==> config.mk <==
export PLATFORM = asap7
export DESIGN_NAME = fft_input_loader
export DESIGN_NICKNAME = d
export VERILOG_FILES = /design/src/rtl/fft_input_loader.sv
export SDC_FILE = /design/constraint.sdc
export NUM_CORES = 1
export LEC_CHECK = 0
export BUFFER_PORTS_ARGS = -buffer_cell BUFx2_ASAP7_75t_R
export CAP_MARGIN = 20
export CELL_PAD_IN_SITES_DETAIL_PLACEMENT = 0
export CELL_PAD_IN_SITES_GLOBAL_PLACEMENT = 1
export CORE_MARGIN = 2.5
export CORE_UTILIZATION = 45
export CORNER = WC
export CTS_CLUSTER_DIAMETER = 25
export DETAILED_ROUTE_END_ITERATION = 8
export PLACE_DENSITY = 0.92
export SETUP_SLACK_MARGIN = 15.0
export SYNTH_ARGS = -nofsm -noshare
export SYNTH_HDL_FRONTEND = slang
export SYNTH_SLANG_ARGS = --single-unit
==> constraint.sdc <==
# times in ps, capacitances in fF
create_clock -name iCLK -period 579 [get_ports iCLK]
set_input_delay 115.8 -clock iCLK [delete_from_list [all_inputs] [get_ports iCLK]]
set_output_delay 115.8 -clock iCLK [all_outputs]
set_load 0.5 [all_outputs]
==> src/rtl/fft_input_loader.sv <==
`default_nettype none
// ============================================================================
// Module   : fft_input_loader
// Brief    : Streams signed ADC samples into N_BANK FFT input RAM banks and
//            launches the FFT once a full frame has been written.
// Revision : 1.0 - initial release
// ============================================================================
module fft_input_loader #(
   parameter int DATA_W = 16,
   parameter int N_BANK = 4,
   parameter int DEPTH  = 512,
   parameter int ADDR_W = $clog2(DEPTH),
   parameter int BANK_W = $clog2(N_BANK)
) (
   input  logic                     iCLK,
   input  logic                     iRESET,
   input  logic                     iARM,
   input  logic                     iMODE,
   input  logic                     iCONT,
   input  logic                     iVALID,
   input  logic [DATA_W-1:0]        iDATA,
   input  logic                     iFFT_RDY,
   output logic [DATA_W-1:0]        oDATA,
   output logic [N_BANK*ADDR_W-1:0] oADDR_WR,
   output logic [N_BANK-1:0]        oWE,
   output logic                     oFFT_START,
   output logic                     oBUSY,
   output logic                     oOVERRUN,
   output logic [15:0]              oFRAME_CNT
);

   localparam int                 c_CNT_W = ADDR_W + BANK_W;
   localparam logic [c_CNT_W-1:0] c_LAST  = c_CNT_W'(N_BANK*DEPTH - 1);

   typedef enum logic [1:0] {
      S_IDLE   = 2'd0,
      S_FILL   = 2'd1,
      S_LAUNCH = 2'd2,
      S_WAIT   = 2'd3
   } state_t;

   state_t               r_state;
   state_t               w_next_state;
   logic [c_CNT_W-1:0]   r_n;
   logic                 r_mode;
   logic                 r_cont;
   logic                 r_rdy_q;

   logic                 w_arm;
   logic                 w_accept;
   logic                 w_rdy_rise;
   logic                 w_done;
   logic [BANK_W-1:0]    w_bank;
   logic [ADDR_W-1:0]    w_addr;

   assign w_arm      = (r_state == S_IDLE) && iARM;
   assign w_accept   = (r_state == S_FILL) && iVALID;
   assign w_rdy_rise = iFFT_RDY && !r_rdy_q;
   assign w_done     = (r_state == S_WAIT) && w_rdy_rise;

   // Block mode fills bank 0 first; interleaved mode rotates banks every sample.
   always_comb begin
      w_bank = '0;
      w_addr = '0;
      if (r_mode) begin
         w_bank = r_n[BANK_W-1:0];
         w_addr = r_n[c_CNT_W-1:BANK_W];
      end else begin
         w_bank = r_n[c_CNT_W-1:ADDR_W];
         w_addr = r_n[ADDR_W-1:0];
      end
   end

   always_comb begin
      w_next_state = r_state;
      case (r_state)
         S_IDLE: begin
            if (iARM) begin
               w_next_state = S_FILL;
            end
         end
         S_FILL: begin
            if (iVALID && (r_n == c_LAST)) begin
               w_next_state = S_LAUNCH;
            end
         end
         S_LAUNCH: begin
            w_next_state = S_WAIT;
         end
         S_WAIT: begin
            if (w_rdy_rise) begin
               w_next_state = r_cont ? S_FILL : S_IDLE;
            end
         end
         default: begin
            w_next_state = S_IDLE;
         end
      endcase
   end

   always_ff @(posedge iCLK or posedge iRESET) begin
      if (iRESET) begin
         r_state <= S_IDLE;
      end else begin
         r_state <= w_next_state;
      end
   end

   always_ff @(posedge iCLK or posedge iRESET) begin
      if (iRESET) begin
         r_n        <= '0;
         r_mode     <= 1'b0;
         r_cont     <= 1'b0;
         r_rdy_q    <= 1'b0;
         oDATA      <= '0;
         oWE        <= '0;
         oFFT_START <= 1'b0;
         oBUSY      <= 1'b0;
         oOVERRUN   <= 1'b0;
         oFRAME_CNT <= '0;
      end else begin
         r_rdy_q    <= iFFT_RDY;
         oFFT_START <= (r_state == S_LAUNCH);
         oBUSY      <= (w_next_state != S_IDLE);
         oWE        <= '0;

         if (w_arm) begin
            r_mode <= iMODE;
            r_cont <= iCONT;
         end

         if (w_arm || w_done) begin
            r_n <= '0;
         end else if (w_accept) begin
            r_n <= r_n + 1'b1;
         end

         if (w_accept) begin
            oDATA <= iDATA;
            oWE   <= N_BANK'(1) << w_bank;
         end

         // An accepted arm starts a fresh frame, so it outranks a stray sample.
         if (w_arm) begin
            oOVERRUN <= 1'b0;
         end else if (iVALID && (r_state != S_FILL)) begin
            oOVERRUN <= 1'b1;
         end

         if (w_done) begin
            oFRAME_CNT <= oFRAME_CNT + 16'd1;
         end
      end
   end

   generate
      for (genvar k = 0; k < N_BANK; k++) begin : g_bank_addr
         always_ff @(posedge iCLK or posedge iRESET) begin
            if (iRESET) begin
               oADDR_WR[k*ADDR_W +: ADDR_W] <= '0;
            end else if (w_accept && (w_bank == BANK_W'(k))) begin
               oADDR_WR[k*ADDR_W +: ADDR_W] <= w_addr;
            end
         end
      end
   endgenerate

endmodule
`default_nettype wire

# Yosys cells after proc, flatten, opt, wreduce, memory -nomap -nowiden
# Cells that the tools add are included.
classes:
  n_addsub: 2
  eq_ne: 8
  shift: 1
  mux: 12
  reduce_logical: 17
ops:
  columns: ["cell", "count"]
  rows:
  - ["$mux 11", 2]
  - ["$add 16x1->16 const B", 1]
  - ["$add 11x1->11 const B", 1]
  - ["$eq 11x11->1 const B", 1]
  - ["$logic_and 1x1->1", 10]
  - ["$mux 9", 1]
  - ["$eq 2x2->1 const B", 4]
  - ["$mux 2", 4]
  - ["$pmux 2 s4", 1]
  - ["$reduce_bool 2->1", 3]
  - ["$eq 2x1->1 const B", 2]
  - ["$logic_not 2->1", 2]
  - ["$mux 4", 1]
  - ["$shl 1x2->4 const A", 1]
  - ["$mux 1", 3]
  - ["$ne 2x1->1 const B", 1]
  - ["$logic_not 1->1", 1]
  - ["$logic_or 1x1->1", 1]
word_totals:
  register_bits: 91
  inputBits: 23
  output_inout_bits: 75
  wordCells: 55

# Depth between registers and ports, before layout
# Gate-level depths: netlist of run 1.
logic_depth:
  depth_word: 5
  mapped_depth: 7
  depth_no_buf: 4

# Worst setup path after synthesis of run 1
# OpenSTA, ideal clock, no wires.
synth_timing:
  path_type: "reg-to-reg"
  startpoint: "register r_state[1]"
  endpoint: "register oFRAME_CNT[9]"
  setup_ps: 34.2
  t_arrival_ps: 401.0
  required_time_ps: 544.8
  path_slack_ps: 143.9
  path_stages_with_launch: 7
  n_path_buf: 2
  cell_sequence: "DFFASRHQNx1 > BUFx6f > OR4x1 > OR5x2 > BUFx6f > OR3x1 > XNOR2x2"
synth_via:
  elab_chain_len: 2
synth_lines:
  columns: ["element", "line", "rtl"]
  rows:
  - ["start, declared", "42", "state_t r_state;"]
  - ["start signal, assigned", "105", "r_state <= w_next_state;"]
  - ["$eq 2x2->1", "59", "assign w_done = (r_state == S_WAIT) && w_rdy_rise;"]
  - ["$logic_and 1x1->1", "59", null]
  - ["end signal, assigned", "151", "oFRAME_CNT <= oFRAME_CNT + 16'd1;"]
  - ["end, declared", "29", "output logic [15:0] oFRAME_CNT"]
# No other way between the ends.
# A chain may end at the register's enable or synchronous reset.

# Worst setup path after layout of run 1
layout_timing:
  startpoint: "register r_mode"
  endpoint: "register oADDR_WR[0]"
layout_via:
  elab_chain_len: 3
  word_cells_on_any_way: 4
layout_lines:
  columns: ["element", "line", "rtl"]
  rows:
  - ["start, declared", "45", "logic r_mode;"]
  - ["start signal, assigned", "128", "r_mode <= iMODE;"]
  - ["$mux 2", "65", "if (r_mode) begin"]
  - ["$logic_not 2->1", "161", "end else if (w_accept && (w_bank == BANK_W'(k))) begin"]
  - ["$logic_and 1x1->1", "161", null]
  - ["end signal, assigned by index", "162", "oADDR_WR[k*ADDR_W +: ADDR_W] <= w_addr;"]
  - ["end, declared", "24", "output logic [N_BANK*ADDR_W-1:0] oADDR_WR,"]
# Several ways; a longest one is shown, not always the timed one.

==> metrics.md, run 1 <==
| Metric | Value |
|---|---|
| Antenna Cells | `0` |
| Hold path endpoint | `r_rdy_q` |
| Avg WL per Cell | `1.888 um` |
| Fin nets | `about 630` |
| Worst reg-to-reg setup slack | `83 ps` |
| Area delta synth->final | `21.63%` |
| Worst Path Buf+Inv | `2` |
| Largest net degree at the start of global routing | `62` |
| Worst Hold Launch | `iFFT_RDY` |
| Fillcell total | `739` |
| Leakage power | `around 690 nW` |
| Fmax | `2014 MHz` |
| Wire length on M3 | `about 650 um` |
| Worst rel slew slack | `between 30 and 40%` |
| Worst EP arrival | `around 560 ps` |
| Reg-to-reg endpoint | `oADDR_WR[0]` |
| CP delay by family, top | `flip-flops` |
| Synthesis warning total | `1` |
| Clock Latency Late Sink | `around 92 ps` |
| CTS max path bufs | `2` |
| Vias | `approximately 4,300` |
| Setup TNS | `0 ps` |
| Die W | `16.94 um` |
| Multi-input gate area | `~24 um2` |
| Vias in the first global route | `4,023` |
| Cells after Synth | `around 430` |
| Share of layout cells above drive strength 1 | `33.33%` |
| DP Worst Slack | `approximately 92 ps` |
| Final ANT Viol Nets | `0` |
| R2r startpoint | `r_mode` |
| Seq cells post-synth | `91` |
| Critical Path Start | `r_mode` |
| Starting Density | `between 40 and 50%` |
| Crit path depth | `5` |
| Critical Path Sink Type | `flop` |
| Final max-slew violation count | `0` |
| Register Area | `34.50 um2` |
| Clk slew on worst S/H paths | `between 30 and 40 ps` |
| P per Cell Area | `7992 nW/um2` |
| Min Clock Period, post-route | `around 500 ps` |
| Worst path slowest cell | `DFFASRHQNx1` |
| All-layer global routing usage | `roughly 5.6%` |
| Startpoint Class | `flop` |
| Total power | `0.6238 mW` |
| Routed wl M4 | `between 100 and 150 um` |
| Reg2Reg Depth | `5` |
| Worst Path Required | `~640 ps` |
| First-pass DRT Iterations | `2` |
| Post-Layout Cell Count | `between 600 and 700` |
| Clock buffer count from CTS | `9` |
| Status | `finished, final reports clean` |
| Port Buffer Count | `97` |
| Clock sinks | `between 90 and 100` |
| Root buffer cell | `BUFx4` |
| Worst IR drop on VDD | `0.002522 V` |
| Crit path cell chain | `INVx1 -> BUFx2 -> AO21x1 -> NAND2x1 -> AOI21x1` |
| # rows | `43` |
| Iter 0 DRT Violations | `94` |
| Largest stage delay, worst path | `approximately 150 ps` |
| Worst hold margin | `approximately 28 ps` |
| First-pass GRT wire length | `roughly 2100 um` |
| Register area share after synthesis | `between 50% and 60%` |
| Hold path depth | `1` |
| Gp weighted congestion | `~0.54` |
| Die Ht | `16.94 um` |
| CTS tree | `done` |
| Slew @ Worst Pin | `about 220 ps` |
| RSZ-0062 raised after global routing | `false` |
| Part of the cycle the worst path needs | `a little under nine tenths` |
| Vias per cell | `around 6.2` |
| Num ports | `just under 100` |
| Hold WC Path Type | `input port to flop` |
| DRC | `0` |
| H-tree levels | `3` |
| Final worst setup slack | `between 80 and 90 ps` |
| WL final | `approximately 1300 um` |
| Die footprint | `roughly 290 um2` |
| M2 wire length | `465 um` |
| Avg Inst Size Synth | `between 0.15 and 0.2 um2` |
| Synth Cell Area | `roughly 64 um2` |
| DP Cell Count | `approximately 680` |
| Crit-path max FO | `14` |
| CTS resizes | `0` |
| Remaining Overflow, GRT | `0` |
| Post-CTS Setup Bufs | `0` |
| Final HPWL DP | `1029 um` |
| Max-Cap Viols | `0` |
| Endpoints failing setup | `0` |
| Hold Fails Final Rpt | `0` |
| Unique masters post-synth | `28` |
| CP Class | `flop to flop` |
| Hold_buf cts | `0` |
| Clock skew | `5.965 ps` |
| Core Region | `137.9 um2` |
placed cells by master, fill, tap and decap left out, drive strengths merged, types with 18 or more instances in the layout:
| cell | netlist | routed |
|---|---|---|
| BUF | 25 | 119 |
| DFFASRHQN | 91 | 91 |
| TIEHI | 1 | 91 |
| INV | 86 | 87 |
| OAI21 | 25 | 25 |
| AOI21 | 23 | 23 |
| OA21 | 22 | 22 |
| OR2 | 20 | 20 |
| AND2 | 18 | 18 |
| OR3 | 18 | 18 |
| OR4 | 18 | 18 |
power breakdown:
part	switching (mW)	internal, mW
registers	0.0449	0.220
clock network	0.0441	0.0377
logic	0.138	0.138
total	0.227	0.396
logic make-up after synthesis:
kind of cell | share of synthesized area [%]
and+or+nand+nor | 18.09
xor gates and xnor gates | 4.613
AOI/OAI and AO/OA | 14.54
other | 0.06817
buffers and inverters | 8.930
DFF | 53.76
layer usage:
layer / part of all wire (%) / vias up / global-route usage [%]
M3: 49 / 233 / 11.32
M2: 35 / 2368 / 11.65
M4: 9.0 / 81 / 2.266
M1: - / 1637 / -
M6: 0 / 2 / 0
M5: 6.4 / 4 / 2.304
M7: 0 / - / 0
final cells by class:
class	count	share of cell area, %
clock buffers	14	1.980
clock inverters	1	0.09341
inverters	86	4.876
multi-input cells	224	30.62
flip-flops and latches	91	44.20
well taps	86	3.213
tie cells	91	5.100
repair buffers	105	9.920
sequential cells by signal (all words and copies together), names as in the netlist:
name and count:
oADDR_WR 36, oBUSY 1, oDATA 16, oFFT_START 1
oFRAME_CNT 16, oOVERRUN 1, oWE 4, r_cont 1
r_mode 1, r_n 11, r_rdy_q 1, r_state 2
Yosys cell counts, drive strengths merged:
library cell,n,share of area (%)
OA211,3,0.55
NOR3,2,0.70
TIEHI,1,0.068
OR3,18,2.5
INV,86,5.9
AND3,17,2.3
OR2,20,2.7
XOR2,3,0.75
AND2,18,2.5
AO21,13,1.8
OR4,18,2.9
BUF,25,3.1
NOR2,6,0.91
XNOR2,15,3.9
NAND2,2,0.27
OR5,7,1.3
NAND3,1,0.25
AND4,11,1.7
OAI21,25,4.5
OA21,22,3.5
DFFASRHQN,91,54
AOI21,23,4.2
metrics by stage:
stage          utilization, %  cell area, um2
2_1_floorplan               -           68.10
3_3_place_gp            55.41           76.43
3_5_place_dp            55.41           76.43
4_1_cts                 56.59           78.05
5_1_grt                 56.59           78.05
6_report                56.59           78.05
worst max-delay path by stage:
stage	to	slack, ps
6_report	oADDR_WR[0]	83
4_1_cts	oADDR_WR[0]	87
3_3_place_gp	oFRAME_CNT[12]	99
3_5_place_dp	oADDR_WR[6]	92
5_1_grt	oADDR_WR[7]	60
2_1_floorplan	oADDR_WR[0]	39
worst reg2reg max path: stages (launching register included):
cell and delay [ps]:
DFFASRHQNx1 149, INVx1 66, BUFx2 64, AO21x1 72, NAND2x1 80, AOI21x1 33
(Power assumes the default switching activity.)
==> run 2, diff against run 1 <==
Settings changed: CORE_MARGIN 2.5 to unset, CORE_UTILIZATION 45 to 40, PLACE_DENSITY 0.92 to 0.83.
==> metrics.md, run 2 (synthesis gave the netlist of run 1 again) <==
| Metric | Value |
|---|---|
| Setup TNS | `0 ps (unchanged)` |
| Worst Path Required | `641 ps (+3 ps)` |
| Commonest non-fill, non-tap cell in the layout | `BUFx2` |
| Clock skew | `6.710 ps (+0.7442 ps)` |
| Clock power share | `13.4% (+0.3 points)` |
| Num ports | `98 (unchanged)` |
| Hold path endpoint | `r_rdy_q` |
| H-tree levels | `3 (unchanged)` |
| Avg WL per Cell | `1.717 um (-9.1%)` |
| Fillcell total | `857 (+16%)` |
| M2 wire length | `446 um (-4.1%)` |
| Reg-to-reg endpoint | `oADDR_WR[30]` |
| Max-Cap Viols | `0 (unchanged)` |
| Final instance area | `78.43 um2 (+0.49%)` |
| Root buffer cell | `BUFx4` |
| Min Clock Period, post-route | `474.3 ps (-22.14 ps)` |
| Slew @ Worst Pin | `205.5 ps (-14.67 ps)` |
| Number of flip-flops in the largest register | `36 (unchanged)` |
| Reg2Reg Depth | `6 (+1)` |
| First-pass DRT Iterations | `4 (+2)` |
| Largest stage delay, worst path | `100 ps (-49 ps)` |
| Die W | `14.67 um (-13%)` |
| Clock sinks | `91 (unchanged)` |
| RSZ-0062 raised after global routing | `false` |
| First-pass GRT wire length | `1960 um (-5.9%)` |
| CTS tree | `done` |
| Area delta synth->final | `22.22%` |
| CTS resizes | `0 (unchanged)` |
| Largest reg by FF count | `oADDR_WR` |
| Worst rel slew slack | `35.79% (+4.6 points)` |
| Vias | `4,322 (-0.069%)` |
| Worst IR drop on VDD | `0.001654 V (-34%)` |
| CTS max path bufs | `2 (unchanged)` |
| Share of layout cells above drive strength 1 | `33.66% (+0.33 points)` |
| # rows | `46 (+7.0%)` |
| WL final | `1214 um (-7.9%)` |
| Fmax | `2108 MHz (+4.7%)` |
| Iter 0 DRT Violations | `113 (+20%)` |
| Most frequent cells in the layout | `BUFx2 (107), DFFASRHQNx1 (91), TIEHIx1 (91)` |
| Startpoint Class | `flop` |
| Hold_buf cts | `0 (unchanged)` |
| Fin nets | `633 (+0.32%)` |
| Final max-slew violation count | `0 (unchanged)` |
| Sequential power share | `41.9% (-0.6 points)` |
| Clock Latency Late Sink | `95 ps (+3 ps)` |
| Largest net degree at the start of global routing | `52 (-16%)` |
| Register Area | `34.50 um2 (unchanged)` |
| Sw power | `0.2289 mW (+0.75%)` |
| Wire length on M3 | `611 um (-5.9%)` |
| Routed wl M4 | `98 um (-18%)` |
| Final ANT Viol Nets | `0 (unchanged)` |
| Crit-path max FO | `39 (+25)` |
| DRC | `0 (unchanged)` |
| Leakage power | `694.2 nW (+0.46%)` |
| Clock buffer count from CTS | `9 (unchanged)` |
| Critical Path Sink Type | `flop` |
| Largest regs | `oADDR_WR x36, oDATA x16, oFRAME_CNT x16` |
| Antenna Cells | `0 (unchanged)` |
| Worst Hold Launch | `iFFT_RDY` |
| Hold WC Path Type | `input port to flop` |
| Worst path slowest cell | `DFFASRHQNx1` |
| Endpoints failing setup | `0 (unchanged)` |
| Multi-input gate area | `23.90 um2 (unchanged)` |
| P_int | `0.3943 mW (-0.40%)` |
| Crit path cell chain | `BUFx2 -> INVx1 -> OR3x1 -> BUFx3 -> NOR2x2 -> OAI21x1` |
| Worst hold margin | `24.26 ps (-3.562 ps)` |
| Status | `finished, final reports clean` |
| Worst reg-to-reg setup slack | `105 ps (+22 ps)` |
| Sw frac | `36.69% (+0.26 points)` |
| CP Class | `flop to flop` |
| R2r startpoint | `r_state[1]` |
| Worst EP arrival | `536 ps (-19 ps)` |
| Placed instance area | `76.75 um2 (+0.42%)` |
| Post-CTS Setup Bufs | `0 (unchanged)` |
| Hold Fails Final Rpt | `0 (unchanged)` |
| Vias per cell | `6.113 (-1.3%)` |
| All-layer global routing usage | `7.129% (+1.5 points)` |
| P per Cell Area | `7955 nW/um2 (-0.47%)` |
| Part of the cycle the worst path needs | `81.92% (-3.8 points)` |
| Hold path depth | `1 (unchanged)` |
| Port Buffer Count | `97 (unchanged)` |
| Core Region | `156.9 um2 (+14%)` |
| Die footprint | `215.1 um2 (-25%)` |
| Clk slew on worst S/H paths | `41 ps (+4 ps)` |
| Starting Density | `40.89% (-5.6 points)` |
| Vias in the first global route | `4,145 (+3.0%)` |
| Remaining Overflow, GRT | `0 (unchanged)` |
| Final HPWL DP | `925 um (-10%)` |
| Total power | `0.6239 mW (about the same)` |
| Combinational Power Share | `44.7% (+0.3 points)` |
| Gp weighted congestion | `0.5385 (+0.20%)` |
| Die Ht | `14.67 um (-13%)` |
[run 2: cell count changes in the layout (fill, tap and decap cells not counted)]
cell	change
BUFx10	-2
BUFx8	+2
BUFx2	+1
INVx4	+1
INVx5	+1
[run 2: area by class of cell]
cell class	instances	area share [%]
Clock inverter	3	0.3346
Tie cell	91	5.075
Inverter	86	4.852
Tap cell	92	3.421
Clock buffer	13	1.803
Multi-Input combinational cell	224	30.47
Timing Repair Buffer	107	10.06
Sequential cell	91	43.99
[run 2: power groups by stage]
stage               clock, mW  sequential [mW]  combinational [mW]
finish                 0.0834            0.261               0.279
global route           0.0898            0.266               0.297
CTS                    0.0852            0.262               0.282
detailed placement          0            0.266               0.281
global placement            0            0.265               0.276
floorplan                   0            0.258               0.211
[run 2: critical path: cells and delay by family (launching register included)]
family                 cells  cell delay, ps
AO/OA/AOI/OAI              1              29
buffers and inverters      3             187
flip-flops                 1             100
AND/OR/NAND/NOR            2             117
[run 2: worst max path at each step]
stage,from,endpoint,slack (ps)
5_1_grt,r_state[1],oADDR_WR[27],81
4_1_cts,r_state[1],oADDR_WR[31],105
2_1_floorplan,iRESET,oADDR_WR[0],39
3_5_place_dp,r_state[1],oADDR_WR[31],112
3_3_place_gp,r_state[1],oADDR_WR[32],120
6_report,r_state[1],oADDR_WR[30],105
[run 2: through the flow]
| step | instances | setup WS, ps | utilization [%] |
|---|---|---|---|
| 4_1_cts | 707 | 104.9 | 49.97 |
| 3_3_place_gp | 691 | 120.2 | 48.90 |
| 5_1_grt | 707 | 81.25 | 49.97 |
| 6_report | 707 | 104.7 | 49.97 |
| 3_5_place_dp | 691 | 111.6 | 48.90 |
| 2_1_floorplan | 517 | 39.19 | - |
[run 2: metal layers]
| metal | vias to the layer above | part of all wire, % | track usage [%] |
|---|---|---|---|
| M2 | 2391 | 37 | 15.39 |
| M4 | 71 | 8.1 | 2.308 |
| M5 | 0 | 4.8 | 3.084 |
| M3 | 215 | 50 | 14.27 |
| M1 | 1645 | - | - |
| M6 | 0 | 0 | 0 |
| M7 | - | 0 | 0 |
